Note: the PDK is modified. The flow below ran on IHP SG13G2 with a modified .lib file, in which the cells' delays, pin capacitances and power were randomly rescaled. The results are therefore not those of the original IHP SG13G2. The other PDK files (.lef, .gds, wire RC) are unchanged.

### config.mk
export PLATFORM = ihp-sg13g2
export DESIGN_NAME = operand_fetch
export DESIGN_NICKNAME = d
export VERILOG_FILES = /design/src/rtl/operand_fetch.sv
export SDC_FILE = /design/constraint.sdc
export NUM_CORES = 1
export LEC_CHECK = 0
export BUFFER_PORTS_ARGS = -buffer_cell sg13g2_buf_2
export CORE_ASPECT_RATIO = 1.2
export CORE_UTILIZATION = 33
export CTS_CLUSTER_DIAMETER = 80
export DETAILED_ROUTE_END_ITERATION = 10
export LIB_FILES = /design/modified/sg13g2_stdcell_typ_1p20V_25C.lib
export PLACE_DENSITY = 0.61
export SETUP_SLACK_MARGIN = 0.5
export SYNTH_ARGS = -nofsm -noshare
export SYNTH_HDL_FRONTEND = slang
export SYNTH_SLANG_ARGS = --single-unit
export TNS_END_PERCENT = 1
### constraint.sdc
create_clock -name clk -period 3.4 [get_ports clk]
set_input_delay 0.68 -clock clk [delete_from_list [all_inputs] [get_ports clk]]
set_output_delay 0.68 -clock clk [all_outputs]
set_load 0.03 [all_outputs]
### src/rtl/operand_fetch.sv
// Operand-fetch stage: issues regfile reads, tracks in-flight destinations in a busy
// scoreboard and stalls RAW hazards. Optional stall counter under OPFETCH_STALL_CNT_EN.
module operand_fetch #(
    parameter int DATA_W = 32,
    parameter int TAG_W  = 32
) (
    input  logic              clk,
    input  logic              rst,
    input  logic              in_valid,
    output logic              in_ready,
    input  logic [4:0]        in_rs1,
    input  logic [4:0]        in_rs2,
    input  logic [4:0]        in_rd,
    input  logic              in_rd_we,
    input  logic [TAG_W-1:0]  in_tag,
    output logic [4:0]        rf_addr_a,
    output logic [4:0]        rf_addr_b,
    input  logic [DATA_W-1:0] rf_data_a,
    input  logic [DATA_W-1:0] rf_data_b,
    input  logic              wb_valid,
    input  logic [4:0]        wb_rd,
    output logic              out_valid,
    input  logic              out_ready,
    output logic [DATA_W-1:0] out_op_a,
    output logic [DATA_W-1:0] out_op_b,
    output logic [4:0]        out_rd,
    output logic              out_rd_we,
    output logic [TAG_W-1:0]  out_tag
`ifdef OPFETCH_STALL_CNT_EN
    ,
    output logic [31:0]       stall_count
`endif
);

    typedef enum logic [1:0] {
        IDLE,
        READ,
        HOLD
    } state_t;

    state_t            state;
    state_t            next_state;
    logic [31:0]       busy;
    logic [31:0]       busy_next;
    logic [31:0]       busy_set;
    logic [31:0]       busy_clr;
    logic [DATA_W-1:0] skid_a;
    logic [DATA_W-1:0] skid_b;
    logic              haz_a;
    logic              haz_b;
    logic              accept;

    assign rf_addr_a = in_rs1;
    assign rf_addr_b = in_rs2;

    // A writeback in this cycle resolves the hazard because the regfile forwards it.
    assign haz_a    = busy[in_rs1] && !(wb_valid && (wb_rd == in_rs1));
    assign haz_b    = busy[in_rs2] && !(wb_valid && (wb_rd == in_rs2));
    assign in_ready = !haz_a && !haz_b &&
                      ((state == IDLE) || ((state == READ) && out_ready));
    assign accept   = in_valid && in_ready;

    always_comb begin
        busy_clr  = wb_valid ? (32'd1 << wb_rd) : 32'd0;
        busy_set  = (accept && in_rd_we && (in_rd != 5'd0)) ? (32'd1 << in_rd) : 32'd0;
        busy_next = (busy & ~busy_clr) | busy_set;
    end

    always_comb begin
        // NOTE: every output gets a default first so no path leaves a latch behind.
        next_state = state;
        out_valid  = 1'b0;
        out_op_a   = rf_data_a;
        out_op_b   = rf_data_b;
        case (state)
            IDLE: begin
                if (accept) next_state = READ;
            end
            READ: begin
                out_valid = 1'b1;
                if (out_ready) next_state = accept ? READ : IDLE;
                else           next_state = HOLD;
            end
            HOLD: begin
                out_valid = 1'b1;
                out_op_a  = skid_a;
                out_op_b  = skid_b;
                if (out_ready) next_state = IDLE;
            end
            default: next_state = IDLE;
        endcase
    end

    always_ff @(posedge clk) begin
        // NOTE: sequential state uses non-blocking assignments so all flops update together.
        if (rst) begin
            state     <= IDLE;
            busy      <= '0;
            // NOTE: the skid pair is two plain registers, so it is cleared with the rest.
            skid_a    <= '0;
            skid_b    <= '0;
            out_rd    <= '0;
            out_rd_we <= 1'b0;
            out_tag   <= '0;
        end else begin
            state <= next_state;
            busy  <= busy_next;
            // Regfile data is only valid for one cycle, so park it when execute stalls.
            if ((state == READ) && !out_ready) begin
                skid_a <= rf_data_a;
                skid_b <= rf_data_b;
            end
            if (accept) begin
                out_rd    <= in_rd;
                out_rd_we <= in_rd_we;
                out_tag   <= in_tag;
            end
        end
    end

`ifdef OPFETCH_STALL_CNT_EN
    always_ff @(posedge clk) begin
        if (rst)                           stall_count <= '0;
        else if (in_valid && (haz_a || haz_b)) stall_count <= stall_count + 32'd1;
    end
`endif

endmodule

### ihp-sg13g2_excerpts/config.mk
# Some lines of ihp-sg13g2/config.mk
# A value set with ?= is a default, which the design's own settings replace.
export DONT_USE_CELLS += \
sg13g2_lgcp_1 \
sg13g2_sighold \
sg13g2_slgcp_1 \
sg13g2_dfrbp_2
export MIN_ROUTING_LAYER    ?= Metal2
export MAX_ROUTING_LAYER    ?= Metal5
### ihp-sg13g2_excerpts/tech.lef
# Some lines of ihp-sg13g2/lef/sg13g2_tech.lef
LAYER Metal1
  TYPE ROUTING ;
  DIRECTION HORIZONTAL ;
  PITCH 0.42 ;
  WIDTH 0.16 ;
END Metal1
LAYER Metal2
  TYPE ROUTING ;
  DIRECTION VERTICAL ;
  PITCH 0.48 ;
  WIDTH 0.20 ;
END Metal2
LAYER Metal3
  TYPE ROUTING ;
  DIRECTION HORIZONTAL ;
  PITCH 0.42 ;
  WIDTH 0.20 ;
END Metal3
LAYER Metal4
  TYPE ROUTING ;
  DIRECTION VERTICAL ;
  PITCH 0.48 ;
  WIDTH 0.20 ;
END Metal4
LAYER Metal5
  TYPE ROUTING ;
  DIRECTION HORIZONTAL ;
  PITCH 0.42 ;
  WIDTH 0.20 ;
END Metal5
# Some lines of ihp-sg13g2/lef/sg13g2_stdcell.lef
SITE CoreSite
  CLASS CORE ;
  SIZE 0.48 BY 3.78 ;
END CoreSite
### ihp-sg13g2_excerpts/setRC.tcl
# Some lines of ihp-sg13g2/setRC.tcl
# kohm/um and pF/um, for estimates until the routed wires are extracted.
set_layer_rc -layer Metal2 -resistance 2.53519E-03 -capacitance 1.69121E-04
set_layer_rc -layer Metal3 -resistance 1.54329E-03 -capacitance 1.82832E-04
set_layer_rc -layer Metal4 -resistance 6.31424E-04 -capacitance 1.66454E-04
set_layer_rc -layer Metal5 -resistance 6.84051E-04 -capacitance 8.57431E-05
set_wire_rc -signal -resistance 2.07259E-03 -capacitance 1.73072E-04
set_wire_rc -clock -resistance 2.48603E-03 -capacitance 1.44812E-04
### ihp-sg13g2_excerpts/modified/cells.lib
/* modified .lib (not the original values) */
/* An excerpt, not the whole library; the values are the modified ones that the flow read. It holds,
   for a selection of cell families, the type with the most instances after synthesis (run 1). It
   also covers part of the worst setup path after synthesis (run 1). Some of that path's arcs have
   their delay table, with only the index points near the path's slews and loads. Where several
   tables fit an arc's edges, the slowest sets its delay; tables that set no delay on this path are
   left out. The other tables are samples, cut to their first index points. Other cells, attributes
   and tables are omitted. */
/* /design/modified/sg13g2_stdcell_typ_1p20V_25C.lib (modified) */
library (sg13g2_stdcell_typ_1p20V_25C) {
  delay_model : table_lookup;
  capacitive_load_unit (1,pf);
  leakage_power_unit : "1pW";
  time_unit : "1ns";
  voltage_unit : "1V";
  nom_voltage : 1.2;
  power_lut_template (POWER_7x7ds1) {
    variable_1 : input_transition_time;
    variable_2 : total_output_net_capacitance;
  }
  lu_table_template (TIMING_DELAY_7x7ds1) {
    variable_1 : input_net_transition;
    variable_2 : total_output_net_capacitance;
  }
  power_lut_template (passive_POWER_7x1ds1) {
    variable_1 : input_transition_time;
  }
  cell (sg13g2_a21oi_1) {
    area : 9.072;
    cell_leakage_power : 116.767;
    pin (Y) {
      direction : "output";
      function : "!((A1*A2)+B1)";
      timing () {
        related_pin : "A2";
        timing_sense : negative_unate;
        timing_type : combinational;
        cell_fall (TIMING_DELAY_7x7ds1) {
          index_1 ("0.0186, 0.0966");
          index_2 ("0.001, 0.0234");
          values ( \
            "0.0341066, 0.10783", \
            "0.0565697, 0.136955" \
          );
        }
      }
    }
    pin (A1) {
      direction : "input";
      capacitance : 0.0036167;
      rise_capacitance : 0.0035831;
      fall_capacitance : 0.0036503;
    }
    pin (A2) {
      direction : "input";
      capacitance : 0.00365939;
      rise_capacitance : 0.00371498;
      fall_capacitance : 0.00360379;
    }
    pin (B1) {
      direction : "input";
      capacitance : 0.00345395;
      rise_capacitance : 0.00353856;
      fall_capacitance : 0.00336935;
    }
  }
  cell (sg13g2_a221oi_1) {
    area : 14.5152;
    pin (Y) {
      direction : "output";
      function : "!((A1*A2)+(B1*B2)+C1)";
      timing () {
        related_pin : "B1";
        timing_sense : negative_unate;
        timing_type : combinational;
        when : "(A1 * !A2 * B2 * !C1)";
        cell_rise (TIMING_DELAY_7x7ds1) {
          index_1 ("0.0186, 0.0966, 0.174");
          index_2 ("0.001, 0.0234");
          values ( \
            "0.0744398, 0.231061", \
            "0.0952419, 0.254241", \
            "0.110437, 0.274495" \
          );
        }
      }
    }
    pin (A1) {
      direction : "input";
      capacitance : 0.00355986;
      rise_capacitance : 0.0035295;
      fall_capacitance : 0.00359022;
    }
    pin (A2) {
      direction : "input";
      capacitance : 0.00360296;
      rise_capacitance : 0.00366091;
      fall_capacitance : 0.00354503;
    }
    pin (B1) {
      direction : "input";
      capacitance : 0.00350944;
      rise_capacitance : 0.00349945;
      fall_capacitance : 0.00351942;
    }
    pin (B2) {
      direction : "input";
      capacitance : 0.00362471;
      rise_capacitance : 0.0037023;
      fall_capacitance : 0.00354713;
    }
    pin (C1) {
      direction : "input";
      capacitance : 0.00342708;
      rise_capacitance : 0.00352004;
      fall_capacitance : 0.00333412;
    }
  }
  cell (sg13g2_and2_1) {
    area : 9.072;
    cell_leakage_power : 116.969;
    pin (X) {
      direction : "output";
      function : "(A*B)";
      timing () {
        related_pin : "A";
        timing_sense : positive_unate;
        timing_type : combinational;
        cell_rise (TIMING_DELAY_7x7ds1) {
          index_1 ("0.0186, 0.0966, 0.174");
          index_2 ("0.001, 0.0234, 0.039");
          values ( \
            "0.0563529, 0.11482, 0.151967", \
            "0.0837141, 0.143008, 0.180091", \
            "0.101669, 0.161666, 0.198941" \
          );
        }
      }
    }
    pin (A) {
      direction : "input";
      capacitance : 0.00287309;
      rise_capacitance : 0.00287514;
      fall_capacitance : 0.00287104;
    }
    pin (B) {
      direction : "input";
      capacitance : 0.00286582;
      rise_capacitance : 0.00292613;
      fall_capacitance : 0.0028055;
    }
  }
  cell (sg13g2_buf_1) {
    area : 7.2576;
    cell_leakage_power : 68.3965;
    pin (X) {
      direction : "output";
      function : "A";
      timing () {
        related_pin : "A";
        timing_sense : positive_unate;
        timing_type : combinational;
        cell_rise (TIMING_DELAY_7x7ds1) {
          index_1 ("0.0186, 0.0966, 0.174");
          index_2 ("0.001, 0.0234");
          values ( \
            "0.0337966, 0.0784142", \
            "0.0564225, 0.101475", \
            "0.0705758, 0.11613" \
          );
        }
      }
    }
    pin (A) {
      direction : "input";
      capacitance : 0.00307821;
      rise_capacitance : 0.00311811;
      fall_capacitance : 0.00303831;
    }
  }
  cell (sg13g2_buf_2) {
    area : 9.072;
    pin (X) {
      direction : "output";
      function : "A";
      timing () {
        related_pin : "A";
        timing_sense : positive_unate;
        timing_type : combinational;
        cell_rise (TIMING_DELAY_7x7ds1) {
          index_1 ("0.0186, 0.0966");
          index_2 ("0.0468, 0.078");
          values ( \
            "0.0858174, 0.115578", \
            "0.112012, 0.141739" \
          );
        }
      }
    }
    pin (A) {
      direction : "input";
      capacitance : 0.00356219;
      rise_capacitance : 0.00362168;
      fall_capacitance : 0.00350271;
    }
  }
  cell (sg13g2_dfrbpq_1) {
    area : 48.9888;
    cell_leakage_power : 561.568;
    pin (Q) {
      direction : "output";
      function : "IQ";
      timing () {
        related_pin : "CLK";
        timing_sense : non_unate;
        timing_type : rising_edge;
        cell_rise (TIMING_DELAY_7x7ds1) {
          index_1 ("0.0186, 0.0966");
          index_2 ("0.001, 0.0234");
          values ( \
            "0.132865, 0.188323", \
            "0.164801, 0.220747" \
          );
        }
      }
    }
    pin (CLK) {
      direction : "input";
      capacitance : 0.00335131;
      rise_capacitance : 0.00359291;
      fall_capacitance : 0.00306944;
      internal_power () {
        rise_power (passive_POWER_7x1ds1) {
          index_1 ("0.0186, 0.0966, 0.174");
          values ( \
            "0.010384, 0.0100209, 0.0100457" \
          );
        }
      }
    }
    pin (D) {
      direction : "input";
      capacitance : 0.00171774;
      rise_capacitance : 0.00170553;
      fall_capacitance : 0.00172996;
    }
    pin (RESET_B) {
      direction : "input";
      capacitance : 0.00615486;
      rise_capacitance : 0.00616687;
      fall_capacitance : 0.00614484;
    }
    ff (IQ,IQN) {
      clear : "RESET_B'";
      clocked_on : "CLK";
      next_state : "D";
    }
  }
  cell (sg13g2_inv_1) {
    area : 5.4432;
    cell_leakage_power : 37.8019;
    pin (Y) {
      direction : "output";
      function : "!(A)";
      timing () {
        related_pin : "A";
        timing_sense : negative_unate;
        timing_type : combinational;
        cell_rise (TIMING_DELAY_7x7ds1) {
          index_1 ("0.0186, 0.0966");
          index_2 ("0.001, 0.0234");
          values ( \
            "0.0141896, 0.0585789", \
            "0.027485, 0.0878915" \
          );
        }
      }
    }
    pin (A) {
      direction : "input";
      capacitance : 0.00358431;
      rise_capacitance : 0.003649;
      fall_capacitance : 0.00351964;
    }
  }
  cell (sg13g2_mux2_1) {
    area : 18.144;
    cell_leakage_power : 206.925;
    pin (X) {
      direction : "output";
      function : "(!S*A0)+(S*A1)";
      internal_power () {
        related_pin : "S";
        rise_power (POWER_7x7ds1) {
          index_1 ("0.0186, 0.0966");
          index_2 ("0.001, 0.0234");
          values ( \
            "0.00889523, 0.00926822", \
            "0.00880572, 0.0091598" \
          );
        }
      }
    }
    pin (A0) {
      direction : "input";
      capacitance : 0.00297519;
      rise_capacitance : 0.00302062;
      fall_capacitance : 0.00292975;
    }
    pin (A1) {
      direction : "input";
      capacitance : 0.00308653;
      rise_capacitance : 0.00313178;
      fall_capacitance : 0.00304128;
    }
    pin (S) {
      direction : "input";
      capacitance : 0.00540383;
      rise_capacitance : 0.00545335;
      fall_capacitance : 0.00535431;
    }
  }
  cell (sg13g2_mux4_1) {
    area : 38.1024;
    pin (X) {
      direction : "output";
      function : "(A0*(!S0*!S1))+(A1*(S0*!S1))+(A2*(!S0*S1))+(A3*(S0*S1))";
      timing () {
        related_pin : "S0";
        timing_sense : negative_unate;
        timing_type : combinational;
        when : "(A2 * !A3 * S1)";
        cell_fall (TIMING_DELAY_7x7ds1) {
          index_1 ("0.0186, 0.0966");
          index_2 ("0.001, 0.0234");
          values ( \
            "0.157816, 0.223381", \
            "0.189887, 0.255337" \
          );
        }
      }
    }
    pin (A0) {
      direction : "input";
      capacitance : 0.00297717;
      rise_capacitance : 0.00302369;
      fall_capacitance : 0.00293064;
    }
    pin (A1) {
      direction : "input";
      capacitance : 0.00295292;
      rise_capacitance : 0.00299659;
      fall_capacitance : 0.00290927;
    }
    pin (A2) {
      direction : "input";
      capacitance : 0.00297572;
      rise_capacitance : 0.0030204;
      fall_capacitance : 0.00293105;
    }
    pin (A3) {
      direction : "input";
      capacitance : 0.00304181;
      rise_capacitance : 0.00308523;
      fall_capacitance : 0.00299838;
    }
    pin (S0) {
      direction : "input";
      capacitance : 0.00882619;
      rise_capacitance : 0.0105188;
      fall_capacitance : 0.00713358;
    }
    pin (S1) {
      direction : "input";
      capacitance : 0.00536931;
      rise_capacitance : 0.00542843;
      fall_capacitance : 0.0053102;
    }
  }
  cell (sg13g2_nand2_1) {
    area : 7.2576;
    cell_leakage_power : 51.1847;
    pin (Y) {
      direction : "output";
      function : "!(A*B)";
      timing () {
        related_pin : "B";
        timing_sense : negative_unate;
        timing_type : combinational;
        cell_rise (TIMING_DELAY_7x7ds1) {
          index_1 ("0.0186, 0.0966");
          index_2 ("0.001, 0.0234, 0.039");
          values ( \
            "0.022772, 0.0776038, 0.114841", \
            "0.0449235, 0.114787, 0.153091" \
          );
        }
      }
      internal_power () {
        related_pin : "B";
        rise_power (POWER_7x7ds1) {
          index_1 ("0.0186, 0.0966, 0.174");
          index_2 ("0.001, 0.0234, 0.039");
          values ( \
            "0.00234014, 0.00251714, 0.00248753", \
            "0.00215713, 0.00235383, 0.00236007", \
            "0.0022967, 0.00227985, 0.00232437" \
          );
        }
      }
    }
    pin (A) {
      direction : "input";
      capacitance : 0.0032611;
      rise_capacitance : 0.00330823;
      fall_capacitance : 0.00321397;
    }
    pin (B) {
      direction : "input";
      capacitance : 0.00336528;
      rise_capacitance : 0.00349851;
      fall_capacitance : 0.00323203;
    }
  }
  cell (sg13g2_nor2b_1) {
    area : 9.072;
    cell_leakage_power : 131.561;
    pin (Y) {
      direction : "output";
      function : "!(A+!B_N)";
      timing () {
        related_pin : "A";
        timing_sense : negative_unate;
        timing_type : combinational;
        cell_rise (TIMING_DELAY_7x7ds1) {
          index_1 ("0.0186, 0.0966");
          index_2 ("0.001, 0.0234, 0.039");
          values ( \
            "0.0370881, 0.176492, 0.271169", \
            "0.0611668, 0.213528, 0.308325" \
          );
        }
      }
    }
    pin (A) {
      direction : "input";
      capacitance : 0.00362512;
      rise_capacitance : 0.00371675;
      fall_capacitance : 0.00353348;
    }
    pin (B_N) {
      direction : "input";
      capacitance : 0.00280975;
      rise_capacitance : 0.0028472;
      fall_capacitance : 0.00277232;
    }
  }
  cell (sg13g2_o21ai_1) {
    area : 9.072;
    cell_leakage_power : 74.7176;
    pin (Y) {
      direction : "output";
      function : "!((A1+A2)*B1)";
      timing () {
        related_pin : "A1";
        timing_sense : negative_unate;
        timing_type : combinational;
        cell_rise (TIMING_DELAY_7x7ds1) {
          index_1 ("0.0186, 0.0966");
          index_2 ("0.001, 0.0234");
          values ( \
            "0.0461206, 0.154303", \
            "0.0657903, 0.176662" \
          );
        }
      }
    }
    pin (A1) {
      direction : "input";
      capacitance : 0.00411329;
      rise_capacitance : 0.0042263;
      fall_capacitance : 0.00400028;
    }
    pin (A2) {
      direction : "input";
      capacitance : 0.00407553;
      rise_capacitance : 0.0043036;
      fall_capacitance : 0.00384747;
    }
    pin (B1) {
      direction : "input";
      capacitance : 0.00391575;
      rise_capacitance : 0.00402554;
      fall_capacitance : 0.00380596;
    }
  }
  cell (sg13g2_or2_1) {
    area : 9.072;
    cell_leakage_power : 117.193;
    pin (X) {
      direction : "output";
      function : "(A+B)";
    }
    pin (A) {
      direction : "input";
      capacitance : 0.00323406;
      rise_capacitance : 0.00322168;
      fall_capacitance : 0.00324643;
    }
    pin (B) {
      direction : "input";
      capacitance : 0.00300923;
      rise_capacitance : 0.00307714;
      fall_capacitance : 0.0029413;
    }
  }
  cell (sg13g2_or3_2) {
    area : 14.5152;
    pin (X) {
      direction : "output";
      function : "(A+B+C)";
      timing () {
        related_pin : "B";
        timing_sense : positive_unate;
        timing_type : combinational;
        cell_fall (TIMING_DELAY_7x7ds1) {
          index_1 ("0.0186, 0.0966, 0.174");
          index_2 ("0.001, 0.0468, 0.078");
          values ( \
            "0.178477, 0.278516, 0.323202", \
            "0.210045, 0.310444, 0.355676", \
            "0.236024, 0.337113, 0.382345" \
          );
        }
      }
    }
    pin (A) {
      direction : "input";
      capacitance : 0.00338725;
      rise_capacitance : 0.00339811;
      fall_capacitance : 0.00337638;
    }
    pin (B) {
      direction : "input";
      capacitance : 0.00330322;
      rise_capacitance : 0.00334879;
      fall_capacitance : 0.00325764;
    }
    pin (C) {
      direction : "input";
      capacitance : 0.00313969;
      rise_capacitance : 0.00326845;
      fall_capacitance : 0.00301093;
    }
  }
  cell (sg13g2_tiehi) {
    area : 7.2576;
    cell_leakage_power : 55.7435;
    pin (L_HI) {
      direction : "output";
      function : "1";
    }
  }
  cell (sg13g2_xor2_1) {
    area : 14.5152;
    cell_leakage_power : 109.042;
    pin (X) {
      direction : "output";
      function : "(A^B)";
      timing () {
        related_pin : "A";
        timing_sense : non_unate;
        timing_type : combinational;
        cell_rise (TIMING_DELAY_7x7ds1) {
          index_1 ("0.0186, 0.0966");
          index_2 ("0.001, 0.0234, 0.039");
          values ( \
            "0.0505045, 0.163974, 0.241688", \
            "0.0751121, 0.19244, 0.270407" \
          );
        }
      }
    }
    pin (A) {
      direction : "input";
      capacitance : 0.00827319;
      rise_capacitance : 0.00837166;
      fall_capacitance : 0.00817471;
    }
    pin (B) {
      direction : "input";
      capacitance : 0.00739528;
      rise_capacitance : 0.00751215;
      fall_capacitance : 0.00727841;
    }
  }
}
Results with the modified .lib:
# [The excerpt's cells in the synthesized netlist (run 1)]
[synth_cells_by_type] lib_cell="nand2_1" n=142 total_area_um2=1030.6
[synth_cells_by_type] lib_cell="dfrbpq_1" n=136 total_area_um2=6662.5
[synth_cells_by_type] lib_cell="mux2_1" n=105 total_area_um2=1905.1
[synth_cells_by_type] lib_cell="a21oi_1" n=104 total_area_um2=943.5
[synth_cells_by_type] lib_cell="nor2b_1" n=87 total_area_um2=789.3
[synth_cells_by_type] lib_cell="buf_1" n=57 total_area_um2=413.7
[synth_cells_by_type] lib_cell="mux4_1" n=12 total_area_um2=457.2
[synth_cells_by_type] lib_cell="xor2_1" n=9 total_area_um2=130.6
[synth_cells_by_type] lib_cell="o21ai_1" n=7 total_area_um2=63.5
[synth_cells_by_type] lib_cell="and2_1" n=5 total_area_um2=45.4
[synth_cells_by_type] lib_cell="inv_1" n=5 total_area_um2=27.2
[synth_cells_by_type] lib_cell="a221oi_1" n=4 total_area_um2=58.1
[synth_cells_by_type] lib_cell="buf_2" n=4 total_area_um2=36.3
[synth_cells_by_type] lib_cell="or2_1" n=2 total_area_um2=18.1
[synth_cells_by_type] lib_cell="or3_2" n=1 total_area_um2=14.5
[synth_cells_by_type] lib_cell="tiehi" n=1 total_area_um2=7.3
[synth_cells_by_type] lib_cell="types not in the excerpt (18)" n=156 total_area_um2=1990.4
[synth_cells_by_type] lib_cell="all cells" n=837 total_area_um2=14593.2

# [Worst setup path after synthesis (run 1), arc by arc]
# No wires, ideal clock.
[synth_path_start] path_type="input port to output port" port_arrival_ns=0.6800
[synth_path_arcs] lib_cell="buf_16" arc="A -> X" edge_in_out="rise -> rise" input_slew_ns=0.0000 fanout=9 output_load_pF=0.0773 arc_delay_ns=0.0422
[synth_path_arcs] lib_cell="mux4_1" arc="S0 -> X" edge_in_out="rise -> fall" input_slew_ns=0.0219 fanout=1 output_load_pF=0.0032 arc_delay_ns=0.1657
[synth_path_arcs] lib_cell="nand2_1" arc="B -> Y" edge_in_out="fall -> rise" input_slew_ns=0.0318 fanout=1 output_load_pF=0.0037 arc_delay_ns=0.0335
[synth_path_arcs] lib_cell="a21oi_1" arc="A2 -> Y" edge_in_out="rise -> fall" input_slew_ns=0.0267 fanout=1 output_load_pF=0.0033 arc_delay_ns=0.0439
[synth_path_arcs] lib_cell="or3_2" arc="B -> X" edge_in_out="fall -> fall" input_slew_ns=0.0321 fanout=2 output_load_pF=0.0070 arc_delay_ns=0.1971
[synth_path_arcs] lib_cell="a221oi_1" arc="B1 -> Y" edge_in_out="fall -> rise" input_slew_ns=0.0520 fanout=1 output_load_pF=0.0031 arc_delay_ns=0.0982
[synth_path_arcs] lib_cell="buf_1" arc="A -> X" edge_in_out="rise -> rise" input_slew_ns=0.0865 fanout=6 output_load_pF=0.0206 arc_delay_ns=0.0929
[synth_path_arcs] lib_cell="buf_2" arc="A -> X" edge_in_out="rise -> rise" input_slew_ns=0.0634 fanout=10 output_load_pF=0.0589 arc_delay_ns=0.1124
[synth_capture] t_arrival_ns=1.4660 required_ns=2.7200 slack_ns=1.2540

Results with the modified .lib:
==> results of run 1 <==
power groups by stage:
stage / Sequential [mW] / Clock [mW] / Combinational (mW)
finish: 2.12 / 2.20 / 0.494
global route: 2.12 / 2.33 / 0.531
CTS: 2.12 / 2.24 / 0.494
detailed placement: 2.13 / 0 / 0.492
global placement: 2.13 / 0 / 0.491
floorplan: 2.15 / 0 / 0.331
cell type report:
cell class | count | area, um^2
clock buffer | 57 | 1580
fill | 2690 | 24600
inverter | 5 | 27.2
multi-input combinational | 614 | 6850
sequential | 136 | 6660
tie | 136 | 987
timing repair buffer | 311 | 2690
worst max-delay path by stage:
stage,end,depth (start not counted)
after CTS,in_ready,10
after global placement,in_ready,10
final,in_ready,10
after global routing,in_ready,10
after detailed placement,in_ready,10
after floorplan,in_ready,8
worst max-delay path, stage by stage:
cell,delay [ps]
buf_2,50
buf_1,140
buf_1,150
buf_1,120
mux4_1,190
nand2b_1,70
o21ai_1,40
a221oi_1,90
a221oi_1,300
buf_2,140
per-layer routing:
layer | track usage [%] | up-vias | wire, um | share of wire [%]
Metal2 | 16.8 | 3045 | 16700 | 51
Metal5 | 0 | - | 0 | 0
Metal3 | 12.2 | 80 | 15500 | 47
Metal4 | 0 | 0 | 531 | 1.6
Metal1 | - | 3633 | - | -
kinds of logic after synthesis:
group | Yosys count | synth area share, %
multiplexers | 118 | 16.3
AO/OA/AOI/OAI | 146 | 10.0
other | 1 | 0.0497
flip-flops | 136 | 45.7
AND/OR/NAND/NOR | 339 | 19.5
buffers and inverters | 86 | 7.36
XOR/XNOR | 11 | 1.09
synth_stat cells (all sizes together) (2+ instances only):
| library cell | count |
|---|---|
| nand3b | 2 |
| nor2 | 32 |
| nor4 | 10 |
| o21ai | 7 |
| a221oi | 4 |
| nor2b | 87 |
| or2 | 2 |
| xnor2 | 2 |
| nor3 | 7 |
| or3 | 2 |
| buf | 81 |
| mux2 | 106 |
| nand2b | 45 |
| xor2 | 9 |
| mux4 | 12 |
| nand3 | 2 |
| and3 | 2 |
| a21o | 31 |
| inv | 5 |
| a21oi | 104 |
| nand2 | 142 |
| dfrbpq | 136 |
| and2 | 5 |
registers in the layout, summed over array words and instances, names as in the netlist:
signal and flops:
busy 32, out_rd 5, out_rd_we 1, out_tag 32
skid_a 32, skid_b 32, state 2
per-stage QoR:
stage	std cells	utilization [%]	hold slack (ps)
6_report	1259	43.3	248
3_3_place_gp	1202	39.6	240
5_1_grt	1259	43.3	258
3_5_place_dp	1202	39.6	244
4_1_cts	1259	43.3	248
2_1_floorplan	972	-	223
==> flow_metrics.env, run 1 <==
export IMPL_dr_pass1_iters=4
export IMPL_r2r_end="out_tag[6]$_SDFFE_PP0P_"
export IMPL_vias_per_cell=5.37
export IMPL_mostFrequentLayoutCells="244 x buf_2, 142 x nand2_1, 136 x dfrbpq_1, 136 x tiehi, 105 x mux2_1"
export IMPL_placed_area_um2=17200
export IMPL_grt_pass1_vias=7310
export IMPL_synth_cell_area_um2=14600
export IMPL_max_vdd_ir_drop_v=0.0130
export IMPL_cts_tree="built"
export IMPL_yosysTopAreaCell="dfrbpq_1"
export IMPL_grt_max_degree=17
export IMPL_holdPathStages=2
export IMPL_power_frac_seq_pct=44.0
export IMPL_tap_cell_count=0
export IMPL_clkPwrFrac_pct=45.8
export IMPL_min_period_over_period_pct=78.1
export IMPL_finalNetCount=1375
export IMPL_diodes=0
export IMPL_cts_max_path_buffers=3
export IMPL_dieHeight_um=265
export IMPL_r2r_start="busy[4]$_SDFF_PP0_"
export IMPL_rrSetupSlack_ps=1820
export IMPL_ys_ff_latch=136
export IMPL_grt_pass1_wl_um=49400
export IMPL_timing_worst_setup_path_type="primary input to output port"
export IMPL_violations="max-fanout violations"
export IMPL_vias=6758
export IMPL_cts_setup_buffers=0
export IMPL_outcome="finished with violations"
export IMPL_hold_path_class="register to register"
export IMPL_grt_overflow=0
export IMPL_yosysSeqAreaShare_pct=45.7
export IMPL_hpwl_um=26400
export IMPL_cts_sinks=136
export IMPL_hp_start="skid_a[7]$_SDFFE_PP0P_"
export IMPL_die_width_um=227
export IMPL_comb_power_share_pct=10.2
export IMPL_insertion_delay_ps=270
export IMPL_grt_total_usage_pct=7.14
export IMPL_grt_setup_unrepaired="false"
export IMPL_wire_per_inst_um=26.0
export IMPL_drv_fanout=1
export IMPL_p_int_mw=3.80
export IMPL_drc=0
export IMPL_final_hold_viol_count=0
export IMPL_max_clock_freq_ghz=0.376
export IMPL_initial_utilization_pct=33.6
export IMPL_io_buffers=235
export IMPL_fin_ws_ps=743
export IMPL_crit_required_ps=2720
export IMPL_synth_top_area_share_pct=45.7
export IMPL_numCtsBuffers=49
export IMPL_cp_start_kind="primary input"
export IMPL_yosys_cell_types_count=34
export IMPL_final_common_cell="buf_2"
export IMPL_area_delta_synth_final_pct=28.7
export IMPL_synth_ff_type="dfrbpq_1"
export IMPL_power_mw=4.82
export IMPL_clockRootBuffer="buf_8"
export IMPL_post_cts_resized=0
export IMPL_io_pins=236
export IMPL_crit_arrival_ps=1980
export IMPL_place_gp_congestion=0.569
export IMPL_rows=60
export IMPL_r2r_cells=7
export IMPL_wl_um=32700
export IMPL_syn_avg_cell_area_um2=17.4
export IMPL_fin_crit_ps=2660
export IMPL_drtIter0Drc=308
export IMPL_max_slew_margin_pct=76.7
export IMPL_power_switching_mw=1.02
export IMPL_ys_top_cells_by_area="dfrbpq_1 46%, mux2_1 13%, nand2_1 7.1%"
export IMPL_maxCapViolations=0
export IMPL_power_density_nw_per_um2=256
export IMPL_place_ws_ps=742
export IMPL_ys_warn_count=1
export IMPL_core_area_um2=43400
export IMPL_min_to="skid_a[7]$_SDFFE_PP0P_"
export IMPL_cts_max_level=5
export IMPL_synthCells=837
export IMPL_setup_viol=0
export IMPL_crit_start="in_rs2[2]"
export IMPL_drive_gt1_share_pct=23.8
export IMPL_path_max_fanout=8
export IMPL_ant_nets=0
export IMPL_finClkSkew_ps=6.98
export IMPL_fin_area_um2=18800
export IMPL_swShare_pct=21.1
export IMPL_fin_tns_setup_ps=0
export IMPL_final_max_slew_viol_count=0
export IMPL_worstMarginPinSlew_ps=585
export IMPL_path_clk_slew_ps=20
export IMPL_leakage_nw=1540
export IMPL_antenna_found_initial=0
export IMPL_critPathCaptureType="output port"
export IMPL_dieArea_um2=60200
export IMPL_ctsHoldBuffers=0
No activity file was read; power rests on OpenSTA's default activity.
==> inputs of run 2 (changes only) <==
clock period = 2.61 ns   (was 3.4 ns; I/O delays follow)
Results with the modified .lib:
==> run 2 against run 1 <==
  * Routed wire length rose by 0.41%
  * Worst setup slack got worse by 150 ps
  * Via count decreased by 0.37%
  * Non-clock buffer count is 7 higher
  * Sequential share of layout area shrank 0.12 points
  * Clock-buffer cell count unchanged
  * Critical path depth did not move
  * Sequential power rose by 30%
  * Clock skew decreased by 1.7 ps
  * Critical endpoint unchanged
  * Largest power group unchanged
  * Power up 30%
  * Flip-flop and latch count is the same
  * Cell count grew 0.56%
  * The run still ends with max-fanout violations unresolved
==> flow_metrics.env, run 2 (synthesis gave the netlist of run 1 again) <==
export IMPL_cp_start_kind="primary input"
export IMPL_worstMarginPinSlew_ps=521
export IMPL_timing_worst_setup_path_type="primary input to output port"
export IMPL_max_slew_margin_pct=79.2
export IMPL_maxCapViolations=0
export IMPL_initial_utilization_pct=33.6
export IMPL_drive_gt1_share_pct=24.2
export IMPL_r2r_start="busy[4]$_SDFF_PP0_"
export IMPL_finClkSkew_ps=5.28
export IMPL_path_cells="buf_2 > buf_2 > buf_1 > buf_2 > a21oi_1 > mux4_1 > a221oi_1 > a221oi_1 > buf_2 > buf_2"
export IMPL_tap_cell_count=0
export IMPL_clockRootBuffer="buf_8"
export IMPL_max_vdd_ir_drop_v=0.00487
export IMPL_multi_input_area_um2=6850
export IMPL_io_buffers=235
export IMPL_grt_total_usage_pct=7.20
export IMPL_numCtsBuffers=49
export IMPL_drv_fanout=1
export IMPL_cpPeakStageDelay_ps=160
export IMPL_dr_pass1_iters=4
export IMPL_core_area_um2=43400
export IMPL_fin_tns_setup_ps=0
export IMPL_drtIter0Drc=309
export IMPL_min_period_over_period_pct=77.4
export IMPL_place_gp_congestion=0.565
export IMPL_die_width_um=227
export IMPL_dieArea_um2=60200
export IMPL_diodes=0
export IMPL_drt_metal2_wl_um=16900
export IMPL_rows=60
export IMPL_clkPwrFrac_pct=45.7
export IMPL_insertion_delay_ps=270
export IMPL_hold_ws_ps=246
export IMPL_wire_per_inst_um=25.9
export IMPL_cp_num_buf_inv=6
export IMPL_max_clock_freq_ghz=0.495
export IMPL_power_switching_mw=1.32
export IMPL_crit_family="buffers and inverters"
export IMPL_route_metal3_wl_um=15400
export IMPL_mostFrequentLayoutCells="251 x buf_2, 142 x nand2_1, 136 x dfrbpq_1, 136 x tiehi, 105 x mux2_1"
export IMPL_cts_max_path_buffers=3
export IMPL_io_pins=236
export IMPL_crit_required_ps=2090
export IMPL_swShare_pct=21.0
export IMPL_hold_path_class="register to register"
export IMPL_final_common_cell="buf_2"
export IMPL_leakage_nw=1540
export IMPL_power_density_nw_per_um2=333
export IMPL_outcome="finished with violations"
export IMPL_grt_setup_unrepaired="false"
export IMPL_p_int_mw=4.96
export IMPL_cts_tree="built"
export IMPL_register_area_um2=6660
export IMPL_grt_pass1_vias=7299
export IMPL_nFillCells=2658
export IMPL_vias=6733
export IMPL_cts_sinks=136
export IMPL_ctsHoldBuffers=0
export IMPL_path_max_fanout=8
export IMPL_critPathCaptureType="output port"
export IMPL_comb_power_share_pct=10.3
export IMPL_wl_um=32800
export IMPL_path_clk_slew_ps=20
export IMPL_area_delta_synth_final_pct=29.2
export IMPL_antenna_found_initial=0
export IMPL_grt_pass1_wl_um=49700
export IMPL_grt_overflow=0
export IMPL_hp_start="skid_a[10]$_SDFFE_PP0P_"
export IMPL_dieHeight_um=265
export IMPL_crit_start="in_rs2[2]"
export IMPL_crit_slowest_cell="mux4_1"
export IMPL_vias_per_cell=5.32
export IMPL_violations="max-fanout violations"
export IMPL_crit_arrival_ps=1500
export IMPL_wl_metal4_um=605
export IMPL_final_hold_viol_count=0
export IMPL_cts_max_level=5
export IMPL_path_common_cell="buf_2"
export IMPL_setup_viol=0
export IMPL_hpwl_um=26800
export IMPL_power_frac_seq_pct=44.0
export IMPL_drc=0
export IMPL_finalNetCount=1382
export IMPL_final_max_slew_viol_count=0
export IMPL_ant_nets=0
export IMPL_fin_crit_ps=2020
export IMPL_grt_max_degree=17
[run 2: final timing paths]
| check | to | slack (ps) | cells after the start |
|---|---|---|---|
| worst min-delay path | skid_a[10]$_SDFFE_PP0P_ | 250 | 2 |
| worst max register to register | busy[18]$_SDFF_PP0_ | 1140 | 11 |
| worst min register to register | skid_a[10]$_SDFFE_PP0P_ | 250 | 2 |
| worst max-delay path | in_ready | 590 | 10 |
[run 2: power by group through the flow]
stage	sequential (mW)	combinational (mW)	clock (mW)
after floorplan	2.80	0.432	0
after global placement	2.78	0.642	0
after detailed placement	2.78	0.644	0
after CTS	2.76	0.648	2.91
after global routing	2.77	0.695	3.03
final	2.76	0.647	2.87
[run 2: worst reg2reg max path, stage by stage (launching register included)]
cell      delay, ps
dfrbpq_1        170
mux2_1          110
nor3_2           80
nor4_1           70
or3_2           200
a221oi_1        130
buf_2            80
buf_1            80
buf_1           100
buf_1           120
buf_1           120
a21o_1          100
[run 2: final cells by class]
type                    count  area share, %
multi-input cells         614           36.3
flip-flops and latches    136           35.3
repair buffers            318           14.6
clock buffers              57           8.36
tie cells                 136           5.24
inverters                   5          0.144
[run 2: per-layer routing]
metal   global-route usage, %  part of all wire, %  vias up
Metal5                      0                    0        -
Metal4                 0.0877                  1.8        0
Metal3                   11.9                   47       78
Metal2                   17.4                   51     3010
Metal1                      -                    -     3645
[run 2: per-stage QoR]
step | power (mW) | worst slack (ps) | utilization, % | instances | area [um^2]
after floorplan | 3.23 | 780 | - | 972 | 15600
after CTS | 6.32 | 511 | 43.4 | 1266 | 18800
final | 6.27 | 590 | 43.4 | 1266 | 18900
after detailed placement | 3.42 | 441 | 39.7 | 1208 | 17300
after global routing | 6.49 | 520 | 43.4 | 1266 | 18900
after global placement | 3.42 | 472 | 39.7 | 1208 | 17300
[run 2: what timing repair did]
item,CTS,global route
cloned,0,0
resized for setup,0,3
setup endpoints to repair,1,1
pin swaps,1,0
hold endpoints to repair,0,0
setup buffers,1,0
==> inputs of run 3 (changes only) <==
ABC_AREA = 1   (was unset)
PLACE_DENSITY = 0.62   (was 0.61)
clock period = 2.1 ns   (was 2.61 ns; I/O delays follow)
Results with the modified .lib:
==> run 3 against run 2 <==
  * The run still ends with max-fanout violations unresolved
  * Routed wire length rose by 6.2%
  * Worst hold slack got worse by 14 ps
  * Area after synthesis fell by 5.7%
  * Via count rose by 16%
  * Global-route usage rose by 0.81 points
  * Critical path depth rose by 1
  * Sequential share of layout area rose by 0.69 points
  * Clock-buffer cell count did not move
  * Die area fell by 4.9%
  * Clock power rose by 24%
  * Flip-flop and latch count did not move
==> flow_metrics.env, run 3 <==
export IMPL_outcome="finished with violations"
export IMPL_violations="max-fanout violations"
export IMPL_io_buffers=235
export IMPL_place_gp_congestion=0.607
export IMPL_busiest_layer="Metal2"
export IMPL_cts_sinks=136
export IMPL_initial_utilization_pct=33.8
export IMPL_yosys_cell_types_count=26
export IMPL_maxCapViolations=0
export IMPL_crit_required_ps=1680
export IMPL_cts_max_path_buffers=3
export IMPL_grt_total_usage_pct=8.01
export IMPL_max_slew_margin_pct=82.0
export IMPL_antenna_found_initial=0
export IMPL_rows=58
export IMPL_yosysSeqAreaShare_pct=48.4
export IMPL_synth_ff_type="dfrbpq_1"
export IMPL_final_max_slew_viol_count=0
export IMPL_fin_tns_setup_ps=0
export IMPL_min_period_over_period_pct=74.2
export IMPL_worstMarginPinSlew_ps=453
export IMPL_vias_per_cell=5.50
export IMPL_finClkSkew_ps=5.87
export IMPL_insertion_delay_ps=270
export IMPL_yosysTopAreaCell="dfrbpq_1"
export IMPL_grt_setup_unrepaired="true"
export IMPL_drive_gt1_share_pct=22.7
export IMPL_cts_tree="built"
export IMPL_grtUsagemetal4_pct=0.253
export IMPL_ys_warn_count=1
export IMPL_synth_top_area_share_pct=48.4
export IMPL_finalNetCount=1538
export IMPL_final_hold_viol_count=0
export IMPL_mostFrequentLayoutCells="252 x buf_2, 236 x a21oi_1, 165 x o21ai_1"
export IMPL_grt_max_degree=17
export IMPL_core_area_um2=40700
export IMPL_area_delta_synth_final_pct=34.4
export IMPL_max_vdd_ir_drop_v=0.0102
export IMPL_fin_ws_ps=541
export IMPL_dieArea_um2=57300
export IMPL_max_clock_freq_ghz=0.642
export IMPL_drc=0
export IMPL_timing_worst_setup_path_type="primary input to output port"
export IMPL_hold_path_class="register to register"
export IMPL_ant_nets=0
export IMPL_synth_most_common_cell="a21oi_1"
export IMPL_syn_avg_cell_area_um2=14.3
export IMPL_crit_arrival_ps=1140
export IMPL_critPathCaptureType="output port"
export IMPL_path_max_fanout=8
export IMPL_nFillCells=2581
export IMPL_ys_top_cells_by_area="dfrbpq_1 48%, a21oi_1 16%, o21ai_1 11%"
export IMPL_final_common_cell="buf_2"
export IMPL_cp_start_kind="primary input"
export IMPL_power_density_nw_per_um2=426
export IMPL_diodes=0
export IMPL_tap_cell_count=0
export IMPL_synthTopCellsByCount="238 x a21oi_1, 165 x o21ai_1, 147 x inv_1, 136 x dfrbpq_1, 65 x nor2_1"
export IMPL_use_metal3_pct=13.2
export IMPL_vias=7815
export IMPL_wl_um=34900
export IMPL_place_ws_ps=263
export IMPL_grt_pass1_vias=7862
export IMPL_numCtsBuffers=49
export IMPL_drtIter0Drc=425
export IMPL_drv_fanout=1
export IMPL_path_clk_slew_ps=20
export IMPL_grt_pass1_wl_um=52600
export IMPL_die_width_um=221
export IMPL_hpwl_um=28600
export IMPL_wire_per_inst_um=24.5
export IMPL_dieHeight_um=259
export IMPL_fin_crit_ps=1560
export IMPL_ys_ff_latch=136
export IMPL_final_util_pct=45.4
export IMPL_clockRootBuffer="buf_8"
export IMPL_synthCells=965
export IMPL_setup_viol=0
export IMPL_grt_overflow=0
export IMPL_grt_use_metal2_pct=19.2
export IMPL_cts_max_level=5
export IMPL_dr_pass1_iters=5
export IMPL_io_pins=236
export IMPL_leakage_nw=1380
export IMPL_synth_cell_area_um2=13800
export IMPL_ctsHoldBuffers=0
==> run 3: changes by cell type after synthesis, sizes merged, moves of 6 or more <==
| cell | change |
|---|---|
| nor4 | -10 |
| a21oi | +137 |
| inv | +149 |
| nand2b | -43 |
| a21o | -30 |
| o21ai | +158 |
| nand3 | +23 |
| mux4 | -12 |
| nor2 | +33 |
| nand2 | -109 |
| xor2 | -6 |
| nand4 | +48 |
| nor2b | -87 |
| mux2 | -106 |
==> run 3: timing repair <==
| action | CTS | global route |
|---|---|---|
| setup endpoints to repair | 19 | 24 |
| pin swaps | 0 | 3 |
| setup buffers | 0 | 4 |
| gates resized for setup | 4 | 20 |
| gates cloned | 0 | 0 |
==> run 3: final timing paths <==
path / from / cells after the start / endpoint / slack (ps)
max: in_rs2[0] / 11 / in_ready / 540
min: out_tag[13]$_SDFFE_PP0P_ / 2 / out_tag[13]$_SDFFE_PP0P_ / 230
max reg2reg: busy[10]$_SDFF_PP0_ / 12 / busy[23]$_SDFF_PP0_ / 740
min reg2reg: out_tag[13]$_SDFFE_PP0P_ / 2 / out_tag[13]$_SDFFE_PP0P_ / 230
==> run 3: cells by family after synthesis <==
kind of cell | synth area share [%]
AOI/OAI and AO/OA | 27.1
xor gates and xnor gates | 0.422
buffers and inverters | 13.0
DFF | 48.4
other | 0.0527
and+or+nand+nor | 11.1
==> run 3: critical path: stages <==
cell     delay [ps]
buf_2            60
buf_2            90
a21oi_1          70
o21ai_1          40
a21o_1          100
nand3_1          40
nand3_1          90
a21oi_2          70
nand2_1          50
inv_1            40
buf_4            80
==> run 3: per-stage QoR <==
step	hold WS (ps)	total power [mW]	cell area [um^2]	cells
detailed placement	230	4.34	16800	1361
global route	243	8.16	18500	1422
finish	232	7.88	18500	1422
floorplan	220	4.03	14700	1100
global placement	228	4.33	16800	1361
CTS	234	7.92	18400	1418
==> run 3: routing by layer <==
layer	wire length, um	vias up
Metal1	-	4130
Metal4	1060	7
Metal2	18000	3492
Metal3	15800	186
Metal5	30	-
==> run 3: area by class of cell <==
type	instances	area, um^2	area share [%]
flip-flops and latches	136	6660	36.0
multi-input cells	589	5320	28.8
repair buffers	350	3070	16.6
clock buffers	57	1580	8.53
tie cells	136	987	5.34
inverters	154	876	4.74
==> run 3: where the power goes <==
group	switching [mW]	internal [mW]
logic	0.554	0.303
registers	0.0409	3.44
clock network	1.15	2.40
